==> config.mk <==
export PLATFORM = asap7
export DESIGN_NAME = inverse_factorial
export DESIGN_NICKNAME = d
export VERILOG_FILES = /design/src/rtl/inverse_factorial.sv
export SDC_FILE = /design/constraint.sdc
export NUM_CORES = 1
export LEC_CHECK = 0
export ABC_AREA = 0
export BUFFER_PORTS_ARGS = -buffer_cell BUFx2_ASAP7_75t_R
export CORE_AREA = 1 1 18.1 18.3
export CORNER = BC
export DETAILED_ROUTE_END_ITERATION = 8
export DIE_AREA = 0 0 19.1 19.3
export GPL_TIMING_DRIVEN = 1
export PLACE_DENSITY = 0.51
export SETUP_SLACK_MARGIN = 2.0
export SYNTH_ARGS = -nofsm -noshare
export SYNTH_HDL_FRONTEND = slang
export SYNTH_SLANG_ARGS = --single-unit
==> constraint.sdc <==
# times in ps, capacitances in fF
create_clock -name clk -period 730 [get_ports clk]
set_input_delay 36.5 -clock clk [delete_from_list [all_inputs] [get_ports clk]]
set_output_delay 36.5 -clock clk [all_outputs]
set_load 0.5 [all_outputs]
==> src/rtl/inverse_factorial.sv <==
// ============================================================================
//  Module      : inverse_factorial
//  Description : Multi-cycle inverse factorial. Finds the largest n with
//                n! <= y by iterative multiplication, one step per clock.
//  Revision    : 1.0 - initial release
// ============================================================================
`default_nettype none

module inverse_factorial #(
    parameter int WIDTH = 16,
    parameter int NW    = 4
) (
    input  logic             clk,
    input  logic             rst_n,
    input  logic             start,
    input  logic [WIDTH-1:0] y_in,
    output logic             busy,
    output logic             done,
    output logic [NW-1:0]    n_out,
    output logic             exact,
    output logic             err
);

    localparam int PW = WIDTH + NW;

    typedef enum logic [0:0] {
        S_IDLE = 1'b0,
        S_CALC = 1'b1
    } state_t;

    state_t             r_state;
    state_t             w_state_nxt;
    logic [WIDTH-1:0]   r_y_q;
    logic [WIDTH-1:0]   w_y_nxt;
    logic [WIDTH-1:0]   r_acc;
    logic [WIDTH-1:0]   w_acc_nxt;
    logic [NW-1:0]      r_k;
    logic [NW-1:0]      w_k_nxt;
    logic [NW-1:0]      w_kp1;
    logic [NW-1:0]      r_n_out;
    logic [NW-1:0]      w_n_nxt;
    logic               r_exact;
    logic               w_exact_nxt;
    logic               r_err;
    logic               w_err_nxt;
    logic               r_done;
    logic               w_done_nxt;
    logic [PW-1:0]      w_nxt;

    // Full-width product: acc <= y_q always, so acc*(k+1) fits in PW bits.
    assign w_kp1 = r_k + 1'b1;
    assign w_nxt = PW'(r_acc) * PW'(w_kp1);

    always_ff @(posedge clk or negedge rst_n) begin
        if (!rst_n) begin
            r_state <= S_IDLE;
            r_y_q   <= '0;
            r_acc   <= '0;
            r_k     <= '0;
            r_n_out <= '0;
            r_exact <= 1'b0;
            r_err   <= 1'b0;
            r_done  <= 1'b0;
        end else begin
            r_state <= w_state_nxt;
            r_y_q   <= w_y_nxt;
            r_acc   <= w_acc_nxt;
            r_k     <= w_k_nxt;
            r_n_out <= w_n_nxt;
            r_exact <= w_exact_nxt;
            r_err   <= w_err_nxt;
            r_done  <= w_done_nxt;
        end
    end

    always_comb begin
        w_state_nxt = r_state;
        w_y_nxt     = r_y_q;
        w_acc_nxt   = r_acc;
        w_k_nxt     = r_k;
        w_n_nxt     = r_n_out;
        w_exact_nxt = r_exact;
        w_err_nxt   = r_err;
        w_done_nxt  = 1'b0;
        case (r_state)
            S_IDLE: begin
                if (start) begin
                    w_y_nxt     = y_in;
                    w_acc_nxt   = WIDTH'(1);
                    w_k_nxt     = NW'(1);
                    w_exact_nxt = 1'b0;
                    w_err_nxt   = 1'b0;
                    w_state_nxt = S_CALC;
                end
            end
            S_CALC: begin
                if (r_y_q == '0) begin
                    w_n_nxt     = '0;
                    w_exact_nxt = 1'b0;
                    w_err_nxt   = 1'b1;
                    w_done_nxt  = 1'b1;
                    w_state_nxt = S_IDLE;
                end else if (w_nxt <= PW'(r_y_q)) begin
                    w_acc_nxt = w_nxt[WIDTH-1:0];
                    w_k_nxt   = w_kp1;
                end else begin
                    // Next factorial overshoots: k is the answer.
                    w_n_nxt     = r_k;
                    w_exact_nxt = (r_acc == r_y_q);
                    w_err_nxt   = 1'b0;
                    w_done_nxt  = 1'b1;
                    w_state_nxt = S_IDLE;
                end
            end
            default: w_state_nxt = S_IDLE;
        endcase
    end

    assign busy  = (r_state == S_CALC);
    assign done  = r_done;
    assign n_out = r_n_out;
    assign exact = r_exact;
    assign err   = r_err;

endmodule

`default_nettype wire

==> results of run 1 <==
## metal layers
metal,wire (um),global-route usage (%)
M2,932,17.8
M3,1060,14.7
M4,145,1.53
M5,27,0.911
M6,0,0
M7,0,0
## cell families (layout without fill, tap and decap cells)
logic type      count (synthesis)  in the layout  synth area share [%]
simple gates                  256            256                  27.7
compound gates                170            170                  23.7
buf+inv                       120            130                  8.44
xor+xnor                       60             60                  11.2
fa+ha+maj                      47             47                  9.39
flops                          44             44                  19.4
other cells                     1             44                0.0509
## layout by cell type, fill, tap and decap left out, types with 6 or more instances in the layout
cell and n:
INVx1 72, NOR2x1 62, AND2x2 52, AO21x1 49, DFFASRHQNx1 44, TIEHIx1 44
AND3x1 36, XNOR2x2 34, BUFx2 34, OA211x2 30, FAx1 26, XOR2x2 25
MAJx2 21, NAND2x1 20, OR2x2 19, OR3x1 15, OR4x1 14, BUFx3 14
OA21x2 13, AND4x1 13, OAI21x1 12, AO21x2 10, AO221x1 9, AOI211x1 8
AO22x1 8, AND5x1 6, OR5x1 6
## worst paths after layout
| check | start | endpoint | slack (ps) | depth (start not counted) |
|---|---|---|---|---|
| setup / recovery | r_k[0]$_DFFE_PN0P_ | r_acc[1]$_DFFE_PN0P_ | 33 | 18 |
| hold / removal | y_in[0] | r_y_q[0]$_DFFE_PN0P_ | 3 | 2 |
| setup reg to reg | r_k[0]$_DFFE_PN0P_ | r_acc[1]$_DFFE_PN0P_ | 33 | 18 |
| hold reg to reg | n_out[1]$_DFFE_PN0P_ | n_out[1]$_DFFE_PN0P_ | 47 | 2 |
| max in group asynchronous | rst_n | r_y_q[12]$_DFFE_PN0P_ | 677 | 1 |
| min in group asynchronous | rst_n | r_k[2]$_DFFE_PN0P_ | 14 | 1 |
## flip-flops by register name, summed over array words and instances (netlist names)
| signal | flops |
|---|---|
| r_acc | 16 |
| r_y_q | 16 |
| n_out | 4 |
| r_k | 4 |
| busy | 1 |
| done | 1 |
| err | 1 |
| exact | 1 |
## report_power, final
group | internal [mW] | switching (mW) | total [mW]
clock network | 0.0245 | 0.0339 | 0.0584
logic | 0.587 | 0.630 | 1.22
registers | 0.140 | 0.0915 | 0.232
total | 0.752 | 0.755 | 1.51
## critical path, cell delays in order (launching register included)
cell,delay (ps)
DFFASRHQNx1,68
BUFx3,33
OAI21x1,24
AND3x1,25
XNOR2x2,23
XNOR2x2,26
FAx1,109
FAx1,47
INVx1,14
MAJx2,28
OA21x2,25
OAI21x1,18
AO21x1,17
XNOR2x2,25
AO221x1,29
OR4x1,36
AO211x2,37
OAI21x1,57
AO22x1,32
## final cells by class
type,count,share of cell area (%)
multi-input cells,533,67.3
inverters,74,3.57
flip-flops and latches,44,18.1
clock buffers,6,0.745
well taps,126,3.99
clock inverters,2,0.190
tie cells,44,2.09
repair buffers,48,4.02
## repair_timing
item	in CTS	in global routing
endpoints found under the hold margin	0	8
setup buffers	0	3
hold buffers	0	8
setup endpoints to repair	0	11
==> results.tsv, run 1 <==
stage	metric	value	unit
floorplanning	fp.dieH	19.3	um
pwr	p_total	1.51	mW
sta	finalSetupTns	0	ps
min_path	min_path_type	input port to flip-flop	
pwr	p_leak	56.3	nW
clock_tree	cts.clk_slew.worst_paths	21	ps
floorplanning	dieArea	369	um^2
logic_synthesis	ys.flop_type	DFFASRHQNx1	
logic_synthesis	synth_top_cell_area_share	19.4	%
routing	vias	6482	
clock_tree	clock_latency	46	ps
floorplanning	die_x	19.1	um
logic_synthesis	yosysWarningCount	1	
finish	seqCellArea	16.7	um^2
finish	multiInputGateArea	61.9	um^2
status	run_status	finished, final reports clean	
floorplanning	core_area	290	um^2
logic_synthesis	netlist_instances	698	
logic_synthesis	synth_largest_area_cell	DFFASRHQNx1	
sta	fmax	1440	MHz
sta	fin_worst_skew	4.10	ps
clock_tree	cts_buffers	5	
grt	grt_max_degree	45	
finish	nFillCells	1401	
routing	drc	0	
logic_synthesis	ys_seq_elements	44	
sta	setup_ws	33.4	ps
finish	antennaDiodeCount	0	
critical_path	worstPathArrival	731	ps
clock_tree	htreeDepth	2	
clock_tree	cts_tree	built	
critical_path	crit_required	764	ps
placement	pre_cts_slack	26.0	ps
floorplanning	ioPinCount	27	
placement	place_area	90.3	um^2
grt	grt_pass1_wl	3320	um
logic_synthesis	synth_cell_types	49	
sta	period_needed	697	ps
routing	drtPass1Iterations	4	
placement	hpwl	1750	um
floorplanning	rows	63	
logic_synthesis	ys_seq_area_share	19.4	%
logic_synthesis	syn_avg_cell_area	0.123	um^2
placement	gp_congestion	0.575	
sta	worstMarginPinSlew	160	ps
routing	wl	2170	um
logic_synthesis	synthTopCellsByCount	INVx1 (72), NOR2x1 (62), AND2x2 (52)	
grt	grtUsageTotal	7.24	%
clock_tree	clock-sinks	44	
finish	fin_area	92.0	um^2
grt	grt_pass1_vias	5905	
clock_tree	clock_path_buffers	2	
critical_path	crit_fanout	20	
sta	slew_headroom	50.0	%
critical_path	cp-end-kind	flip-flop	
placement	io_buffers	26	
routing	drt-initial-drc-count	137	
routing	avgViaCountPerCell	7.39	
run	max_cap_violations	0	
sta	finalSetupViolCount	0	
sta	fin_hold_ws	2.73	ps
pwr	vdd_drop_max	0.00320	V
finish	area_delta_synth_final	7.17	%
sta	maxSlewViolCount	0	
sta	rsz0062_at_grt	no	
logic_synthesis	synth_area_leaders	DFFASRHQNx1 (19%), XNOR2x2 (6.4%), NOR2x1 (6.3%)	
sta	finalCritPeriodShare	95.4	%
logic_synthesis	syn_area	85.9	um^2
finish	drive_above_1_share	37.7	%
critical_path	critical_path_class	flip-flop to flip-flop	
clock_tree	cts-resized-gates	0	
pwr	p_per_area	16400	mW/mm^2
finish	stdcell_count	877	
logic_synthesis	synth.most_common_cell	INVx1	
routing	ant_nets	0	
floorplanning	start_util	29.6	%
clock_tree	cts_root_buffer	BUFx4	
grt	gr-total-overflow	0	
critical_path	crit_path_start_kind	flip-flop	
finish	fin_nets	795	
finish	fin_util	31.7	%
placement	post-place-cells	858	
sta	hold_violations	0	
routing	avgRoutedWirePerCell	2.47	um
logic_synthesis	synthArstFlopShare	100	%
Power figures use the tool's default switching activity.
==> run 2: changes to the inputs <==
Settings changed: BUFFER_PORTS_ARGS -buffer_cell BUFx2_ASAP7_75t_R to -buffer_cell BUFx3_ASAP7_75t_R, CORE_AREA 1 1 18.1 18.3 to 1.2 1.2 18.3 18.5, DIE_AREA 0 0 19.1 19.3 to 0 0 19.5 19.7.
==> run 2 against run 1 <==
The run now ends with hold timing unresolved. Clock-buffer cell count unchanged. Fmax down 1.2%. Cell count up 0.23%. Global-route usage down 0.32 points. Combinational power about the same. Sequential share of layout area down 0.12 points. Wire length up 2.8%. Die area up 4.2%. Clock skew down 0.23 ps. Critical endpoint unchanged. Largest power group unchanged. Highest routed layer unchanged.
==> results.tsv, run 2 (synthesis results as in run 1) <==
stage	metric	value	unit
routing	dr_wl_m4	153	um
sta	fin_hold_ws	-1.99	ps
floorplanning	rows	63	
critical_path	reg2reg_slack	25	ps
critical_path	worstPathArrival	740	ps
pwr	p_leak	57.1	nW
clock_tree	clock-sinks	44	
critical_path	cp-end-kind	flip-flop	
routing	drc	0	
floorplanning	start_util	29.7	%
sta	finalSetupViolCount	0	
clock_tree	cts.clk_slew.worst_paths	24	ps
clock_tree	cts_root_buffer	BUFx4	
placement	gp_congestion	0.605	
routing	drt-initial-drc-count	168	
critical_path	crit_fanout	19	
placement	pre_cts_slack	9.14	ps
sta	worstMarginPinSlew	161	ps
clock_tree	cts_tree	built	
floorplanning	dieArea	384	um^2
clock_tree	htreeDepth	2	
critical_path	crit_required	765	ps
sta	finalSetupTns	0	ps
routing	avgViaCountPerCell	7.54	
finish	nFillCells	1421	
floorplanning	fp.dieH	19.7	um
clock_tree	clock_latency	46	ps
sta	fmax	1420	MHz
finish	antennaDiodeCount	0	
floorplanning	core_area	289	um^2
clock_tree	cts_buffers	5	
finish	fin_area	92.6	um^2
min_path	min_path_type	input port to async pin	
clock_tree	cts-resized-gates	0	
sta	rsz0062_at_grt	no	
status	violations	hold timing	
routing	dr_wl_m3	1070	um
sta	period_needed	705	ps
routing	vias	6630	
placement	place_area	90.5	um^2
routing	avgRoutedWirePerCell	2.53	um
pwr	vdd_drop_max	0.00363	V
floorplanning	die_x	19.5	um
sta	hold_violations	5	
clock_tree	clock_path_buffers	2	
sta	finalCritPeriodShare	96.6	%
routing	m2_length	991	um
grt	grtUsageTotal	6.92	%
sta	setup_ws	24.9	ps
status	run_status	finished with violations	
grt	grt_max_degree	45	
finish	area_delta_synth_final	7.86	%
placement	io_buffers	26	
finish	drive_above_1_share	37.8	%
finish	reg.largest.list	r_acc: 16 flops, r_y_q: 16 flops	
grt	gr-total-overflow	0	
finish	layout_common_cells	INVx1 (72), NOR2x1 (62), AND2x2 (52)	
finish	final_common_cell	INVx1	
pwr	p_per_area	16500	mW/mm^2
routing	ant_nets	0	
critical_path	critical_path_class	flip-flop to flip-flop	
finish	fin_nets	798	
sta	fin_worst_skew	3.87	ps
placement	hpwl	1730	um
grt	grt_pass1_wl	3340	um
sta	slew_headroom	49.6	%
critical_path	crit_path_start_kind	flip-flop	
routing	wl	2230	um
routing	drtPass1Iterations	4	
grt	grt_pass1_vias	5805	
run	max_cap_violations	0	
floorplanning	ioPinCount	27	
sta	maxSlewViolCount	0	
-- run 2: routing by layer --
metal	track usage [%]	vias to the layer above	share of wire (%)
M4	1.51	11	6.9
M5	0.688	0	0.63
M1	-	2427	-
M7	0	-	0
M3	13.7	334	48
M2	17.6	3858	45
M6	0	0	0
-- run 2: area by class of cell --
class	instances	area, um^2	area share [%]
tie	44	1.92	2.08
tap	126	3.67	3.97
sequential	44	16.7	18.0
multi-input combinational	533	61.9	66.8
clock inverter	1	0.0875	0.0945
clock buffer	6	0.744	0.803
timing repair buffer	51	4.33	4.68
inverter	74	3.28	3.54
-- run 2: worst paths after layout --
path | startpoint | end | depth (start not counted)
worst max-delay path | r_k[0]$_DFFE_PN0P_ | r_acc[1]$_DFFE_PN0P_ | 17
worst min-delay path | rst_n | r_k[3]$_DFFE_PN0P_ | 1
worst max register to register | r_k[0]$_DFFE_PN0P_ | r_acc[1]$_DFFE_PN0P_ | 17
worst min register to register | n_out[1]$_DFFE_PN0P_ | n_out[1]$_DFFE_PN0P_ | 2
max in group asynchronous | rst_n | r_y_q[15]$_DFFE_PN0P_ | 1
min in group clk | y_in[15] | r_y_q[15]$_DFFE_PN0P_ | 2
-- run 2: power breakdown --
group	switching (mW)	internal (mW)
Clock	0.0329	0.0266
Sequential	0.0881	0.140
Combinational	0.642	0.601
Total	0.763	0.768
-- run 2: what timing repair did --
| item | CTS | global route |
|---|---|---|
| setup endpoints to repair | 0 | 20 |
| setup buffers | 0 | 7 |
| hold buffers | 2 | 7 |
| hold endpoints to repair | 2 | 7 |
-- run 2: critical path, stage by stage (launching register included) --
cell and delay (ps):
DFFASRHQNx1 72, OAI21x1 21, BUFx3 28, AND3x1 25, XNOR2x2 23, XNOR2x2 26
FAx1 112, INVx1 20, AND4x1 29, AOI211x1 47, OA211x2 36, OR5x1 32
OR5x1 38, OR3x1 26, OR4x1 34, OR3x2 44, OAI21x1 38, AO22x1 33
-- run 2: metrics by stage --
step	hold WS [ps]	instances	power (mW)	util, %
after floorplan	19.6	741	1.32	-
after global placement	47.4	856	1.44	31.3
after detailed placement	47.5	856	1.44	31.3
after CTS	0.0412	865	1.50	31.6
after global routing	0.191	879	1.59	32.0
final	-1.99	879	1.53	32.0
==> run 3: changes to the inputs <==
Settings changed: ABC_AREA 0 to unset, CTS_CLUSTER_SIZE set to 25, GPL_TIMING_DRIVEN 1 to 0.
==> run 3 against run 2 <==
The run still ends with hold timing unresolved. Critical path depth rose by 5. Clock power up 2%. Register-to-register slack gained 3 ps. Global-route usage barely moved. Clock skew down 0.45 ps. Die area unchanged. Design area is 4.3% higher. First-iteration DRC count is 1.2% higher. Hold slack improved by 0.84 ps. Largest cell class unchanged.
==> results.tsv, run 3 (synthesis results as in run 1) <==
stage	metric	value	unit
status	run_status	finished with violations	
status	violations	hold timing	
routing	m2_length	929	um
sta	rsz0062_at_grt	no	
min_path	min_path_type	input port to async pin	
floorplanning	fp.dieH	19.7	um
finish	reg.largest.list	r_acc: 16 flops, r_y_q: 16 flops	
grt	gr-usage-m2	16.5	%
clock_tree	cts_buffers	5	
routing	drc	0	
run	max_cap_violations	0	
clock_tree	htreeDepth	2	
pwr	p_per_area	16400	mW/mm^2
critical_path	crit_start	r_k[0]$_DFFE_PN0P_	
sta	fin_hold_ws	-1.15	ps
floorplanning	core_area	289	um^2
critical_path	crit_path_start_kind	flip-flop	
routing	vias	6545	
routing	ant_nets	0	
finish	area_delta_synth_final	12.5	%
grt	busiest_layer	M2	
finish	antennaDiodeCount	0	
finish	nFillCells	1486	
critical_path	r2r-start	r_k[0]$_DFFE_PN0P_	
floorplanning	die_x	19.5	um
pwr	vdd_drop_max	0.00269	V
sta	finalCritPeriodShare	96.2	%
critical_path	worstPathArrival	733	ps
sta	slew_headroom	61.4	%
routing	drt-initial-drc-count	170	
grt	grt_pass1_vias	5993	
routing	dr_wl_m4	190	um
critical_path	crit_required	762	ps
finish	final_common_cell	INVx1	
floorplanning	ioPinCount	27	
critical_path	cp-end-kind	flip-flop	
sta	fin_worst_skew	3.41	ps
pwr	p_total	1.59	mW
clock_tree	clock_path_buffers	2	
sta	maxSlewViolCount	0	
sta	worstMarginPinSlew	124	ps
grt	grt_util_m3	14.1	%
clock_tree	clock-sinks	44	
routing	wl	2230	um
sta	fmax	1420	MHz
grt	gr-total-overflow	0	
clock_tree	clock_latency	45	ps
sta	period_needed	702	ps
clock_tree	cts-resized-gates	0	
grt	use_m4	2.14	%
critical_path	critical_path_class	flip-flop to flip-flop	
placement	hpwl	1760	um
routing	avgRoutedWirePerCell	2.41	um
placement	io_buffers	25	
clock_tree	cts.clk_slew.worst_paths	22	ps
grt	grt_max_degree	45	
routing	dr_wl_m3	1090	um
sta	finalSetupViolCount	0	
finish	fin_nets	842	
finish	layout_common_cells	INVx1 (72), NOR2x1 (62), AND2x2 (52)	
pwr	p_leak	61.5	nW
routing	avgViaCountPerCell	7.08	
floorplanning	dieArea	384	um^2
floorplanning	rows	63	
critical_path	crit_fanout	10	
finish	drive_above_1_share	41.4	%
clock_tree	cts_tree	built	
grt	grtUsageTotal	6.96	%
sta	hold_violations	1	
grt	grt_pass1_wl	3350	um
routing	drtPass1Iterations	4	
floorplanning	start_util	29.7	%
placement	gp_congestion	0.567	
clock_tree	cts_root_buffer	BUFx4	
-- run 3: changes by cell type in the layout (fill, tap and decap cells not counted), sizes merged --
cell / change
BUF: +45
-- run 3: repair_timing --
action | 4_1_cts | 5_1_grt
hold buffers | 0 | 10
gates cloned | 0 | 0
hold endpoints to repair | 0 | 10
setup buffers | 4 | 10
setup endpoints to repair | 9 | 11
pin swaps | 3 | 6
-- run 3: layout make-up --
class / count / area, um^2 / area share (%)
flip-flops and latches: 44 / 16.7 / 17.3
clock inverters: 1 / 0.0729 / 0.0754
well taps: 126 / 3.67 / 3.80
clock buffers: 7 / 0.816 / 0.845
plain buffers: 46 / 3.97 / 4.10
multi-input cells: 533 / 61.9 / 64.1
repair buffers: 49 / 4.32 / 4.47
inverters: 74 / 3.28 / 3.40
tie cells: 44 / 1.92 / 1.99
-- run 3: through the flow --
step           utilization, %  cell area, um^2  worst slack [ps]  TNS [ps]  std cells
2_1_floorplan               -             87.7              77.8         0        741
5_1_grt                  33.4             96.6              3.99         0        924
3_3_place_gp             32.4             93.6             -7.94     -67.7        892
4_1_cts                  32.8             94.8              5.21         0        904
6_report                 33.4             96.6              28.1         0        924
3_5_place_dp             32.4             93.6             -5.19     -43.4        892
-- run 3: power breakdown --
group          total (mW)  switching [mW]  internal [mW]  leakage [nW]
Combinational        1.35           0.702          0.644          55.9
Clock              0.0609          0.0327         0.0282         0.701
Sequential          0.179          0.0391          0.140          4.89
Total                1.59           0.774          0.812          61.5
-- run 3: critical path, cell delays in order (launching register included) --
cell and delay, ps:
DFFASRHQNx1 44, BUFx4f 17, BUFx2 27, BUFx2 32, XNOR2x2 40, BUFx2 34, NOR2x1 16, FAx1 32
INVx1 12, FAx1 70, OA22x2 31, OAI21x1 13, AOI211x1 11, BUFx6f 18, OA211x2 24, OR5x1 35
OR5x1 39, OR3x1 26, OR4x1 35, OR3x2 39, OAI21x1 25, BUFx4f 28, AO21x2 18
-- run 3: final timing paths --
| path | end | slack (ps) | cells past startpoint |
|---|---|---|---|
| min | r_k[3]$_DFFE_PN0P_ | -1 | 1 |
| max | r_acc[7]$_DFFE_PN0P_ | 28 | 22 |
| min reg2reg | n_out[1]$_DFFE_PN0P_ | 47 | 2 |
| max in group asynchronous | r_y_q[13]$_DFFE_PN0P_ | 695 | 1 |
| min in group clk | r_y_q[8]$_DFFE_PN0P_ | 3 | 2 |
| max reg2reg | r_acc[7]$_DFFE_PN0P_ | 28 | 22 |
-- run 3: routing by layer --
| metal | share of wire (%) | up-vias |
|---|---|---|
| M1 | - | 2516 |
| M2 | 42 | 3724 |
| M3 | 49 | 291 |
| M4 | 8.5 | 14 |
| M5 | 0.72 | 0 |
| M6 | 0 | 0 |
| M7 | 0 | - |
